**src/rtl/alu_rr_sched.sv**
```systemverilog
// Round-robin scheduler sharing one registered ALU among NREQ requesters.
// Define ALU_SCHED_STATS_EN to add the op_count completed-response counter port.
module alu_rr_sched #(
    parameter int NREQ  = 4,
    parameter int IDW   = 2,
    parameter int WIDTH = 8
) (
    input  logic                  clock,
    input  logic                  reset,
    input  logic [NREQ-1:0]       req_valid,
    output logic [NREQ-1:0]       req_ready,
    input  logic [3*NREQ-1:0]     req_op,
    input  logic [WIDTH*NREQ-1:0] req_a,
    input  logic [WIDTH*NREQ-1:0] req_b,
    output logic                  rsp_valid,
    input  logic                  rsp_ready,
    output logic [IDW-1:0]        rsp_id,
    output logic [WIDTH-1:0]      rsp_result,
    output logic                  busy
`ifdef ALU_SCHED_STATS_EN
    ,
    output logic [15:0]           op_count
`endif
);

    typedef enum logic [1:0] {IDLE, EXEC, RESP} state_t;

    state_t           state_q, state_d;
    logic [IDW-1:0]   rr_ptr_q;
    logic [IDW-1:0]   gnt_q;
    logic [2:0]       op_q;
    logic [WIDTH-1:0] a_q, b_q;
    logic             rsp_valid_q;
    logic [IDW-1:0]   rsp_id_q;
    logic [WIDTH-1:0] rsp_result_q;

    logic             gnt_found;
    logic [IDW-1:0]   gnt_idx;

    // Requester index base+off, wrapped modulo NREQ (off < NREQ).
    function automatic logic [IDW-1:0] wrap_idx(input logic [IDW-1:0] base, input int off);
        int s;
        s = int'(base) + off;
        if (s >= NREQ) s = s - NREQ;
        return IDW'(s);
    endfunction

    function automatic logic [WIDTH-1:0] alu(input logic [2:0] op,
                                             input logic [WIDTH-1:0] a,
                                             input logic [WIDTH-1:0] b);
        logic shift_oob;
        shift_oob = (b >= WIDTH'(WIDTH));
        case (op)
            3'b000:  alu = a + b;
            3'b001:  alu = a - b;
            3'b010:  alu = a & b;
            3'b011:  alu = a | b;
            3'b100:  alu = a ^ b;
            3'b101:  alu = shift_oob ? '0 : (a << b);
            3'b110:  alu = shift_oob ? '0 : (a >> b);
            default: alu = a;
        endcase
    endfunction

    // First valid requester at or above rr_ptr, wrapping around.
    always_comb begin
        // NOTE: every combinational output gets a default first so no latch is inferred.
        gnt_found = 1'b0;
        gnt_idx   = '0;
        for (int i = 0; i < NREQ; i++) begin
            if (!gnt_found && req_valid[wrap_idx(rr_ptr_q, i)]) begin
                gnt_found = 1'b1;
                gnt_idx   = wrap_idx(rr_ptr_q, i);
            end
        end
    end

    always_ff @(posedge clock) begin
        // NOTE: clocked state uses non-blocking assignment so all registers update together.
        if (reset) state_q <= IDLE;
        else       state_q <= state_d;
    end

    always_comb begin
        state_d = state_q;
        case (state_q)
            IDLE:    if (gnt_found) state_d = EXEC;
            EXEC:    state_d = RESP;
            RESP:    if (rsp_ready) state_d = IDLE;
            default: state_d = IDLE;
        endcase
    end

    always_comb begin
        req_ready = '0;
        busy      = (state_q != IDLE);
        if (state_q == IDLE && gnt_found) req_ready[gnt_idx] = 1'b1;
    end

    always_ff @(posedge clock) begin
        if (reset) begin
            rr_ptr_q     <= '0;
            gnt_q        <= '0;
            op_q         <= '0;
            a_q          <= '0;
            b_q          <= '0;
            rsp_valid_q  <= 1'b0;
            rsp_id_q     <= '0;
            rsp_result_q <= '0;
        end else begin
            case (state_q)
                IDLE: if (gnt_found) begin
                    gnt_q <= gnt_idx;
                    op_q  <= req_op[3*int'(gnt_idx) +: 3];
                    a_q   <= req_a[WIDTH*int'(gnt_idx) +: WIDTH];
                    b_q   <= req_b[WIDTH*int'(gnt_idx) +: WIDTH];
                end
                EXEC: begin
                    rsp_result_q <= alu(op_q, a_q, b_q);
                    rsp_id_q     <= gnt_q;
                    rsp_valid_q  <= 1'b1;
                end
                // Pointer moves only on completion so the served requester drops to lowest priority.
                RESP: if (rsp_ready) begin
                    rsp_valid_q <= 1'b0;
                    rr_ptr_q    <= wrap_idx(gnt_q, 1);
                end
                default: ;
            endcase
        end
    end

    assign rsp_valid  = rsp_valid_q;
    assign rsp_id     = rsp_id_q;
    assign rsp_result = rsp_result_q;

`ifdef ALU_SCHED_STATS_EN
    logic [15:0] op_count_q;

    always_ff @(posedge clock) begin
        if (reset)                          op_count_q <= '0;
        else if (rsp_valid_q && rsp_ready)  op_count_q <= op_count_q + 16'd1;
    end

    assign op_count = op_count_q;
`endif

endmodule

```
**config.mk**
```make
export PLATFORM = ihp-sg13g2
export DESIGN_NAME = alu_rr_sched
export DESIGN_NICKNAME = d
export VERILOG_FILES = /design/src/rtl/alu_rr_sched.sv
export SDC_FILE = /design/constraint.sdc
export NUM_CORES = 1
export LEC_CHECK = 0
export ABC_AREA = 1
export BUFFER_PORTS_ARGS = -buffer_cell sg13g2_buf_2
export CAP_MARGIN = 40
export CORE_AREA = 35 35 139 142
export DETAILED_ROUTE_END_ITERATION = 10
export DIE_AREA = 0 0 174 177
export PLACE_DENSITY_LB_ADDON = 0.3
export SYNTH_ARGS = -nofsm -noshare
export SYNTH_HDL_FRONTEND = slang
export SYNTH_SLANG_ARGS = --single-unit
```
**constraint.sdc**
```tcl
create_clock -name clock -period 1.75 [get_ports clock]
set_input_delay 0.0875 -clock clock [delete_from_list [all_inputs] [get_ports clock]]
set_output_delay 0.0875 -clock clock [all_outputs]
set_load 0.01 [all_outputs]
```
==> impl_results.md, run 1 <==
- Initial cell density of the core: 54.48%
- Most frequent cells in the layout: buf_2, a21oi_1, o21ai_1, buf_1, inv_1
- Syn_area_per_cell: 12.34 µm²
- Crit path max-delay cell type: dfrbpq_2
- Area post-placement: 6980 µm²
- Arrival time worst endpoint: 1.91 ns
- H-Tree Depth: 3
- Critical-path cell list: nand2_1 -> o21ai_1 -> nand2_1 -> inv_2 -> a21oi_2 -> buf_1 -> nand3_1 -> nand3_1 -> inv_2 -> nor2_2 -> buf_1 -> buf_1 -> a21o_1 -> a221oi_1 -> a21oi_1
- Final ANT Viol Nets: 0
- Core Region: 10580 µm²
- Max-fanout violation count: 0
- Final worst slack: -0.05770 ns
- Critical Path End Type: flop
- Total CTS buffers: 9
- Die Ht: 177 µm
- Slew HR: 79.01%
- Drt wl/cell: 26.85 µm
- Hpwl dp: 14160 µm
- FF+latch count, synth: 36
- Well Taps: 0
- Max-Cap Viols: 0
- Switching Share: 35.65%
- Switching pwr: 0.001123 W
- Worst-Margin Slew: 0.5263 ns
- Nets: 728
- Peak VDD IR: 0.004954 V
- Crit path depth: 15
- Number of global-route vias before repair: 3786
- I/O pin count: 99
- Worst Clk Skew: 0.007837 ns
- TritonCTS clock tree: built
- Yosys warning count: 1
- Clock root cell: buf_4
- Max FO, Critical Path: 6
- Worst path max stage delay: 0.23 ns
- Commonest non-fill, non-tap cell in the layout: buf_2
- First-pass DRT Iterations: 4
- DR iter-0 viols: 425
- Cell leakage power: 240.9 nW
- Clock sinks: 36
- Sequential element share of the synthesized area: 30.60%
- Hold path depth: 3
- Area Overhead vs Synth: 27.76%
- First-pass GRT wire length: 25040 µm
- FILL cells: 543
- Top cell by count, worst path: buf_1
- Clock-pin slew on the worst setup and hold paths: 0.04 ns
- Period utilization: 103.3%
- Final Max Tran Viols: 0
- CP startpoint kind: flop
- Part of the power in combinational logic: 43.2%
- Hold Slack: 0.09100 ns
- Grt total ovfl: 0
- R2r endpoint: op_q[1]
- Worst R2R Start: rr_ptr_q[0]
- Finished Layout Cells: 647
- Clk buf depth: 2
- Worst EP required: 1.85 ns
- Failing checks: negative setup slack
- PwrDens: 427.9 nW/µm²
- Later-pin clock latency in the skew report: 0.23 ns
- Vias per cell: 6.240
- Tmin final: 1.808 ns
- Hold EP: b_q[6]
- Placed Instances: 617
- Bufs and invs on worst path: 5
- Sequential Power Share: 43.9%
- Clock network power share: 12.9%
- Drt total wl: 17370 µm
- Status: complete, but fails checks
- Hold Crit Start: req_b[30]
- Post-Syn Instances: 467
- CTS Hold Buffers Added: 0
- Die width: 174 µm
- Design internal power: 0.002028 W
- GR Util All Layers: 7.166%
- Fin area: 7365 µm²
- Final setup viols: 3
- Layout cell share with drive strength beyond 1: 25.04%
- R2R setup slack: -0.06 ns
- Post-synth cell types: 29
- Row count: 27
- Initial antenna violation count: 0
- Fmax: 0.5532 GHz
- Die ar.: 30800 µm²
- Delay-heaviest family, CP: simple AND/OR/NAND/NOR gates
- Ys flop type: dfrbpq_1
- RSZ-0062 raised after global routing: yes
- IO buf count: 98
- CP Class: flop to flop
- GPL Wtd Cong: 0.6291
- Critical Path Start: rr_ptr_q[0]
- Largest net degree at the start of global routing: 9
- Hold Path Class: input pin to flop
- R2r worst-path depth: 15
- Drt drc: 0
- Hold Violations, Final: 0
- Diodes inserted: 0
- Via Count: 4037
- Syn Std Cell Area: 5764 µm²
==> kinds of logic (layout without fill, tap and decap cells) <==
group           after synthesis  after routing  share of synthesized area (%)
simple gates                160            160                          23.42
flops                        36             36                          30.60
xor+xnor                     12             12                          3.022
compound gates              175            175                          32.57
other cells                   1             36                         0.1259
buf+inv                      83            228                          10.26
==> metal layers <==
layer	share of wire (%)	wire length (µm)	up-vias	track usage, %
Metal1	-	-	1993	-
Metal2	42	7332	1820	15.15
Metal3	51	8782	220	13.35
Metal4	7.2	1243	4	0.3433
Metal5	0.069	12	-	0
==> synthesized netlist by cell type, types with 11 or more instances <==
| library cell | count | share of area, % |
|---|---|---|
| a21o_1 | 11 | 2.4 |
| o21ai_1 | 53 | 8.3 |
| a221oi_1 | 40 | 10 |
| a22oi_1 | 12 | 2.3 |
| nand2_1 | 43 | 5.4 |
| nor2_1 | 36 | 4.5 |
| inv_1 | 51 | 4.8 |
| nand3_1 | 22 | 3.5 |
| a21oi_1 | 57 | 9.0 |
| buf_1 | 14 | 1.8 |
| nor2b_1 | 21 | 3.3 |
| nand2b_1 | 11 | 1.7 |
| dfrbpq_1 | 36 | 31 |
==> flip-flops by register name (all words and copies together), names as in the netlist <==
register	count
rsp_id	2
rsp_result	8
gnt_q	2
op_q	3
a_q	8
rsp_valid	1
b_q	8
rr_ptr_q	2
state_q	2
==> power by group through the flow <==
stage               clock network (W)  logic [W]  registers (W)
detailed placement                  0    0.00126        0.00139
global route                 0.000456    0.00151        0.00140
global placement                    0    0.00122        0.00139
finish                       0.000405    0.00136        0.00138
CTS                          0.000419    0.00128        0.00138
floorplan                           0   0.000931        0.00136
==> stage by stage <==
| stage | power (W) | setup WS [ns] | util [%] | TNS (ns) |
|---|---|---|---|---|
| floorplan | 0.002291 | 0.2765 | - | 0 |
| global placement | 0.002610 | 0.1231 | 65.96 | 0 |
| detailed placement | 0.002654 | -0.06290 | 65.96 | -0.3343 |
| CTS | 0.003074 | 0.001078 | 67.66 | 0 |
| global route | 0.003360 | -0.1446 | 69.60 | -1.371 |
| finish | 0.003152 | -0.05770 | 69.60 | -0.07886 |
==> worst reg2reg max path: stages, from the launching register on <==
cell and delay, ns:
dfrbpq_2 0.23, nand2_1 0.08, o21ai_1 0.10, nand2_1 0.12, inv_2 0.05, a21oi_2 0.04
buf_1 0.09, nand3_1 0.06, nand3_1 0.22, inv_2 0.09, nor2_2 0.10, buf_1 0.10
buf_1 0.08, a21o_1 0.12, a221oi_1 0.12, a21oi_1 0.10
==> layout make-up <==
type	count	area [µm²]	area share (%)
Inverter	57	339.3	4.607
Tie cell	36	261.3	3.548
Timing Repair Buffer	158	1375	18.67
Clock inverter	4	21.77	0.2956
Multi-Input combinational cell	347	3466	47.06
Clock buffer	9	130.6	1.774
Sequential cell	36	1771	24.05
==> how the worst max path moves through the flow <==
stage                          to  slack (ns)
after floorplan            b_q[0]        0.28
after global placement     b_q[5]        0.12
after detailed placement   b_q[5]       -0.06
after CTS                  a_q[3]       0.001
after global routing       a_q[0]       -0.14
final                     op_q[1]       -0.06
==> repair_timing <==
item | 4_1_cts | 5_1_grt
hold endpoints to repair | 0 | 0
setup buffers | 3 | 14
setup endpoints to repair | 20 | 25
pin swaps | 3 | 16
resized for setup | 2 | 29
No activity file was read; power rests on OpenSTA's default activity.
==> run 2, diff against run 1 <==
Settings changed: RECOVER_POWER set to 50.
==> run 2 against run 1 <==
Compared with the run above: the run still ends with negative setup slack unresolved; routed wire length down 0.17%; combinational power about the same; critical path depth unchanged; count of clock-buffer cells in the layout unchanged.
==> impl_results.md, run 2 (synthesized netlist as in run 1, its figures left out) <==
- Drt drc: 0 (unchanged)
- Clock-pin slew on the worst setup and hold paths: 0.04 ns (about the same)
- First-pass GRT wire length: 25040 µm (unchanged)
- TritonCTS clock tree: built
- Hold Slack: 0.09036 ns (-0.0006395 ns)
- Initial cell density of the core: 54.48% (unchanged)
- Status: complete, but fails checks
- Vias per cell: 6.173 (-1.1%)
- I/O pin count: 99 (unchanged)
- Hpwl dp: 14160 µm (unchanged)
- Period utilization: 103.2% (-0.13 points)
- Worst-Margin Slew: 0.5156 ns (-0.01071 ns)
- Worst R2R Start: rr_ptr_q[0]
- Switching Share: 35.79% (+0.14 points)
- Hold Crit Start: req_b[30]
- R2r worst-path depth: 15 (unchanged)
- Design internal power: 0.002020 W (-0.40%)
- PwrDens: 428.4 nW/µm² (+0.11%)
- Die ar.: 30800 µm² (unchanged)
- Die Ht: 177 µm (unchanged)
- Arrival time worst endpoint: 1.91 ns (about the same)
- Fmax: 0.5539 GHz (+0.13%)
- Part of the power in combinational logic: 43.1% (about the same)
- Via Count: 3994 (-1.1%)
- Clock root cell: buf_4
- Initial antenna violation count: 0 (unchanged)
- Cell leakage power: 240.3 nW (-0.25%)
- DR iter-0 viols: 423 (-0.47%)
- Metal4 wire len: 1097 µm (-12%)
- Most frequent cells in the layout: buf_2, buf_1, a21oi_1, o21ai_1, inv_1
- Clock sinks: 36 (unchanged)
- Max-fanout violation count: 0 (unchanged)
- Final worst slack: -0.05537 ns (+0.002321 ns)
- Largest net degree at the start of global routing: 9 (unchanged)
- Nets: 728 (unchanged)
- Slew HR: 79.44% (+0.43 points)
- First-pass DRT Iterations: 5 (+1)
- Die width: 174 µm (unchanged)
- IO buf count: 98 (unchanged)
- Final setup viols: 2 (-1)
- Worst EP required: 1.85 ns (about the same)
- Peak VDD IR: 0.004959 V (+0.11%)
- Hold Path Class: input pin to flop
- Failing checks: negative setup slack
- CP startpoint kind: flop
- Critical Path End Type: flop
- Hold Violations, Final: 0 (unchanged)
- Max FO, Critical Path: 6 (unchanged)
- Row count: 27 (unchanged)
- Well Taps: 0 (unchanged)
- Overall power: 0.003146 W (-0.18%)
- Sequential Power Share: 44.0% (about the same)
- Switching pwr: 0.001126 W (+0.21%)
- Hold EP: b_q[6]
- Later-pin clock latency in the skew report: 0.23 ns (about the same)
- Total CTS buffers: 9 (unchanged)
- Core Region: 10580 µm² (unchanged)
- Clk buf depth: 2 (unchanged)
- Final ANT Viol Nets: 0 (unchanged)
- H-Tree Depth: 3 (unchanged)
- GR Util All Layers: 7.166% (unchanged)
- Layout cell share with drive strength beyond 1: 23.18% (-1.9 points)
- Tmin final: 1.805 ns (-0.002321 ns)
- Clock network power share: 13.0% (about the same)
- Hold path depth: 3 (unchanged)
- Drt wl/cell: 26.80 µm (-0.17%)
- RSZ-0062 raised after global routing: yes
- Top Metal Used: Metal5
- Number of global-route vias before repair: 3786 (unchanged)
- Worst Clk Skew: 0.01001 ns (+0.002168 ns)
- Grt total ovfl: 0 (unchanged)
- WL Metal3: 8799 µm (+0.19%)
- Critical Path Start: rr_ptr_q[0]
- Drt total wl: 17340 µm (-0.17%)
- Area Overhead vs Synth: 27.38%
- R2R setup slack: -0.06 ns (about the same)
- Final Max Tran Viols: 0 (unchanged)
- R2r endpoint: op_q[1]
- Metal2 WL: 7427 µm (+1.3%)
- Commonest non-fill, non-tap cell in the layout: buf_2
- Max-Cap Viols: 0 (unchanged)
- Diodes inserted: 0 (unchanged)
- GPL Wtd Cong: 0.6291 (unchanged)
- Total negative slack: -0.06869 ns (+0.01017 ns)
- CP Class: flop to flop
[run 2: cell types whose count changed in the layout (fill, tap and decap cells not counted)]
cell	before	now
buf_1	51	63
buf_2	104	92
[run 2: critical path, cell delays in order (launching register included)]
cell,delay [ns]
dfrbpq_2,0.23
nand2_1,0.08
o21ai_1,0.10
nand2_1,0.12
inv_2,0.05
a21oi_2,0.04
buf_1,0.09
nand3_1,0.06
nand3_1,0.22
inv_2,0.09
nor2_2,0.10
buf_1,0.10
buf_1,0.08
a21o_1,0.12
a221oi_1,0.12
a21oi_1,0.09
[run 2: worst max-delay path by stage]
stage	end	slack, ns	cells past startpoint
floorplan	b_q[0]	0.28	16
global placement	b_q[5]	0.12	14
detailed placement	b_q[5]	-0.06	14
CTS	a_q[3]	0.001	15
global route	a_q[0]	-0.14	15
finish	op_q[1]	-0.06	15
[run 2: timing repair]
action                     4_1_cts  5_1_grt
pin swaps                        3       16
setup endpoints to repair       20       25
hold buffers                     0        0
gates cloned                     0        0
resized for setup                2       29
setup buffers                    3       14
[run 2: metrics by stage]
step	setup slack, ns	std cells	utilization, %	instance area [µm²]
after global placement	0.1231	617	65.96	6980
after CTS	0.001078	633	67.66	7160
after detailed placement	-0.06290	617	65.96	6980
after global routing	-0.1446	647	69.39	7343
after floorplan	0.2765	502	-	6018
final	-0.05537	647	69.39	7343
[run 2: metal layers]
metal	up-vias	track usage (%)
Metal5	-	0
Metal2	1801	15.15
Metal1	1995	-
Metal3	192	13.35
Metal4	6	0.3433
[run 2: power by group through the flow]
stage	logic (W)	registers [W]	clock network (W)
global placement	0.00122	0.00139	0
CTS	0.00128	0.00138	0.000419
finish	0.00135	0.00138	0.000408
floorplan	0.000931	0.00136	0
global route	0.00150	0.00140	0.000456
detailed placement	0.00126	0.00139	0
[run 2: area by class of cell]
cell class                      count  area, µm²
Tie cell                           36      261.3
Timing Repair Buffer              158       1354
Multi-Input combinational cell    347       3466
Sequential cell                    36       1771
Clock inverter                      4      21.77
Fill cell                         551       3239
Inverter                           57      339.3
Clock buffer                        9      130.6
==> run 3, diff against run 2 <==
Settings changed: CORE_AREA 35 35 139 142 to 35 35 151 131, DIE_AREA 0 0 174 177 to 0 0 186 166, HOLD_SLACK_MARGIN set to 0.03.
==> run 3 against run 2 <==
Compared with the run above: the run still ends with negative setup slack unresolved; worst hold slack worse by 0.021 ns; sequential power hardly changed; maximum frequency is 0.86% higher; first-iteration DRC count is 4.0% lower.
==> impl_results.md, run 3 (synthesized netlist as in run 1, its figures left out) <==
- Dpl ws: -0.07625 ns (-0.01335 ns)
- Layout cell share with drive strength beyond 1: 23.07% (-0.12 points)
- Drt total wl: 18690 µm (+7.8%)
- Commonest non-fill, non-tap cell in the layout: buf_2
- Tmin final: 1.790 ns (-0.01533 ns)
- Most frequent cells in the layout: buf_2, buf_1, a21oi_1, o21ai_1, inv_1
- Vias per cell: 6.452 (+4.5%)
- Hold Path Class: input pin to flop
- Final Max Tran Viols: 0 (unchanged)
- Failing checks: negative setup slack
- IO buf count: 98 (unchanged)
- Fmax: 0.5586 GHz (+0.86%)
- Worst Clk Skew: 0.007913 ns (-0.002092 ns)
- Fin util: 70.30% (+0.90 points)
- GR Util All Layers: 7.499% (+0.33 points)
- Final ANT Viol Nets: 0 (unchanged)
- Worst-Margin Slew: 0.5093 ns (-0.006239 ns)
- Die width: 186 µm (+6.9%)
- First-pass GRT wire length: 26220 µm (+4.7%)
- Max FO, Critical Path: 7 (+1)
- Total CTS buffers: 9 (unchanged)
- Number of global-route vias before repair: 3874 (+2.3%)
- Die ar.: 30880 µm² (+0.25%)
- Cell leakage power: 229.5 nW (-4.5%)
- Die Ht: 166 µm (-6.2%)
- Grt total ovfl: 0 (unchanged)
- CP startpoint kind: flop
- Clock root cell: buf_4
- Row count: 24 (-11%)
- Initial cell density of the core: 54.93% (+0.45 points)
- Area Overhead vs Synth: 27.98%
- Well Taps: 0 (unchanged)
- FILL cells: 566 (+2.7%)
- Hold Violations, Final: 0 (unchanged)
- Drt drc: 0 (unchanged)
- TritonCTS clock tree: built
- I/O pin count: 99 (unchanged)
- Clock-pin slew on the worst setup and hold paths: 0.05 ns (about the same)
- DR iter-0 viols: 406 (-4.0%)
- Period utilization: 102.3% (-0.88 points)
- Worst EP required: 1.85 ns (about the same)
- CP Class: flop to flop
- Hold Slack: 0.06934 ns (-0.02102 ns)
- Initial antenna violation count: 0 (unchanged)
- PwrDens: 435.2 nW/µm² (+1.6%)
- First-pass DRT Iterations: 5 (unchanged)
- Status: complete, but fails checks
- H-Tree Depth: 3 (unchanged)
- RSZ-0062 raised after global routing: yes
- Arrival time worst endpoint: 1.89 ns (-0.02 ns)
- CTS Hold Buffers Added: 0 (unchanged)
- Max-Cap Viols: 0 (unchanged)
- Hpwl dp: 14890 µm (+5.1%)
- Max-fanout violation count: 0 (unchanged)
- Diodes inserted: 0 (unchanged)
- Drt wl/cell: 28.93 µm (+7.9%)
- Clock sinks: 36 (unchanged)
- Critical Path End Type: flop
- Area of the multi-input gates: 3462 µm² (-0.10%)
- Final setup viols: 3 (+1)
- GPL Wtd Cong: 0.6380 (+1.4%)
- Core Region: 10490 µm² (-0.82%)
- Clk buf depth: 2 (unchanged)
- Via Count: 4168 (+4.4%)
- Slew HR: 79.69% (+0.25 points)
- Largest net degree at the start of global routing: 9 (unchanged)
- Final worst slack: -0.04005 ns (+0.01533 ns)
- FF/Latch Area: 1767 µm² (-0.20%)
- Nets: 727 (-0.14%)
- Later-pin clock latency in the skew report: 0.23 ns (about the same)
- Peak VDD IR: 0.009321 V (+88%)
## run 3: changes by cell type in the layout (fill, tap and decap cells not counted), sizes merged
cell and change:
buf -1
## run 3: worst max-delay path: stages, from the launching register on
cell	delay (ns)
dfrbpq_2	0.24
xor2_1	0.15
buf_1	0.11
inv_2	0.04
a21oi_2	0.09
inv_2	0.06
buf_1	0.08
o21ai_1	0.11
nand2_2	0.12
inv_4	0.06
nor2_2	0.06
buf_2	0.11
buf_8	0.08
a221oi_1	0.21
a221oi_1	0.12
## run 3: final timing paths
check	endpoint	startpoint	cells past startpoint	slack, ns
worst min register to register	rsp_valid	rsp_valid	2	0.31
worst max-delay path	b_q[1]	rr_ptr_q[0]	14	-0.04
worst min-delay path	state_q[1]	rsp_ready	4	0.07
worst max register to register	b_q[1]	rr_ptr_q[0]	14	-0.04
## run 3: timing repair
action | in CTS | in global routing
resized for setup | 5 | 33
setup endpoints to repair | 23 | 24
setup buffers | 0 | 16
pin swaps | 1 | 13
## run 3: metal layers
metal   wire [µm]  global-route usage [%]  part of all wire (%)  vias to the layer above
Metal5         97                       0                  0.52                        -
Metal4       1318                  0.1381                   7.1                       22
Metal3       9695                   14.58                    52                      245
Metal2       7579                   15.28                    41                     1910
Metal1          -                       -                     -                     1991
## run 3: power by group
part,internal (W),switching [W]
clock network,0.000195,0.000216
registers,0.00129,0.0000942
logic,0.000553,0.000864
total,0.00204,0.00117
## run 3: cell type report
cell class / instances / share of cell area (%)
multi-input cells: 347 / 46.93
flip-flops and latches: 36 / 23.95
repair buffers: 157 / 18.79
inverters: 57 / 4.722
tie cells: 36 / 3.542
clock buffers: 9 / 1.771
clock inverters: 4 / 0.2951
## run 3: stage by stage
| stage | cells | power (W) | TNS [ns] | instance area (µm²) |
|---|---|---|---|---|
| floorplan | 502 | 0.002291 | 0 | 6018 |
| global placement | 618 | 0.002620 | 0 | 6964 |
| detailed placement | 618 | 0.002669 | -0.4265 | 6964 |
| CTS | 631 | 0.003087 | 0 | 7136 |
| global route | 646 | 0.003390 | -1.642 | 7377 |
| finish | 646 | 0.003211 | -0.05333 | 7377 |
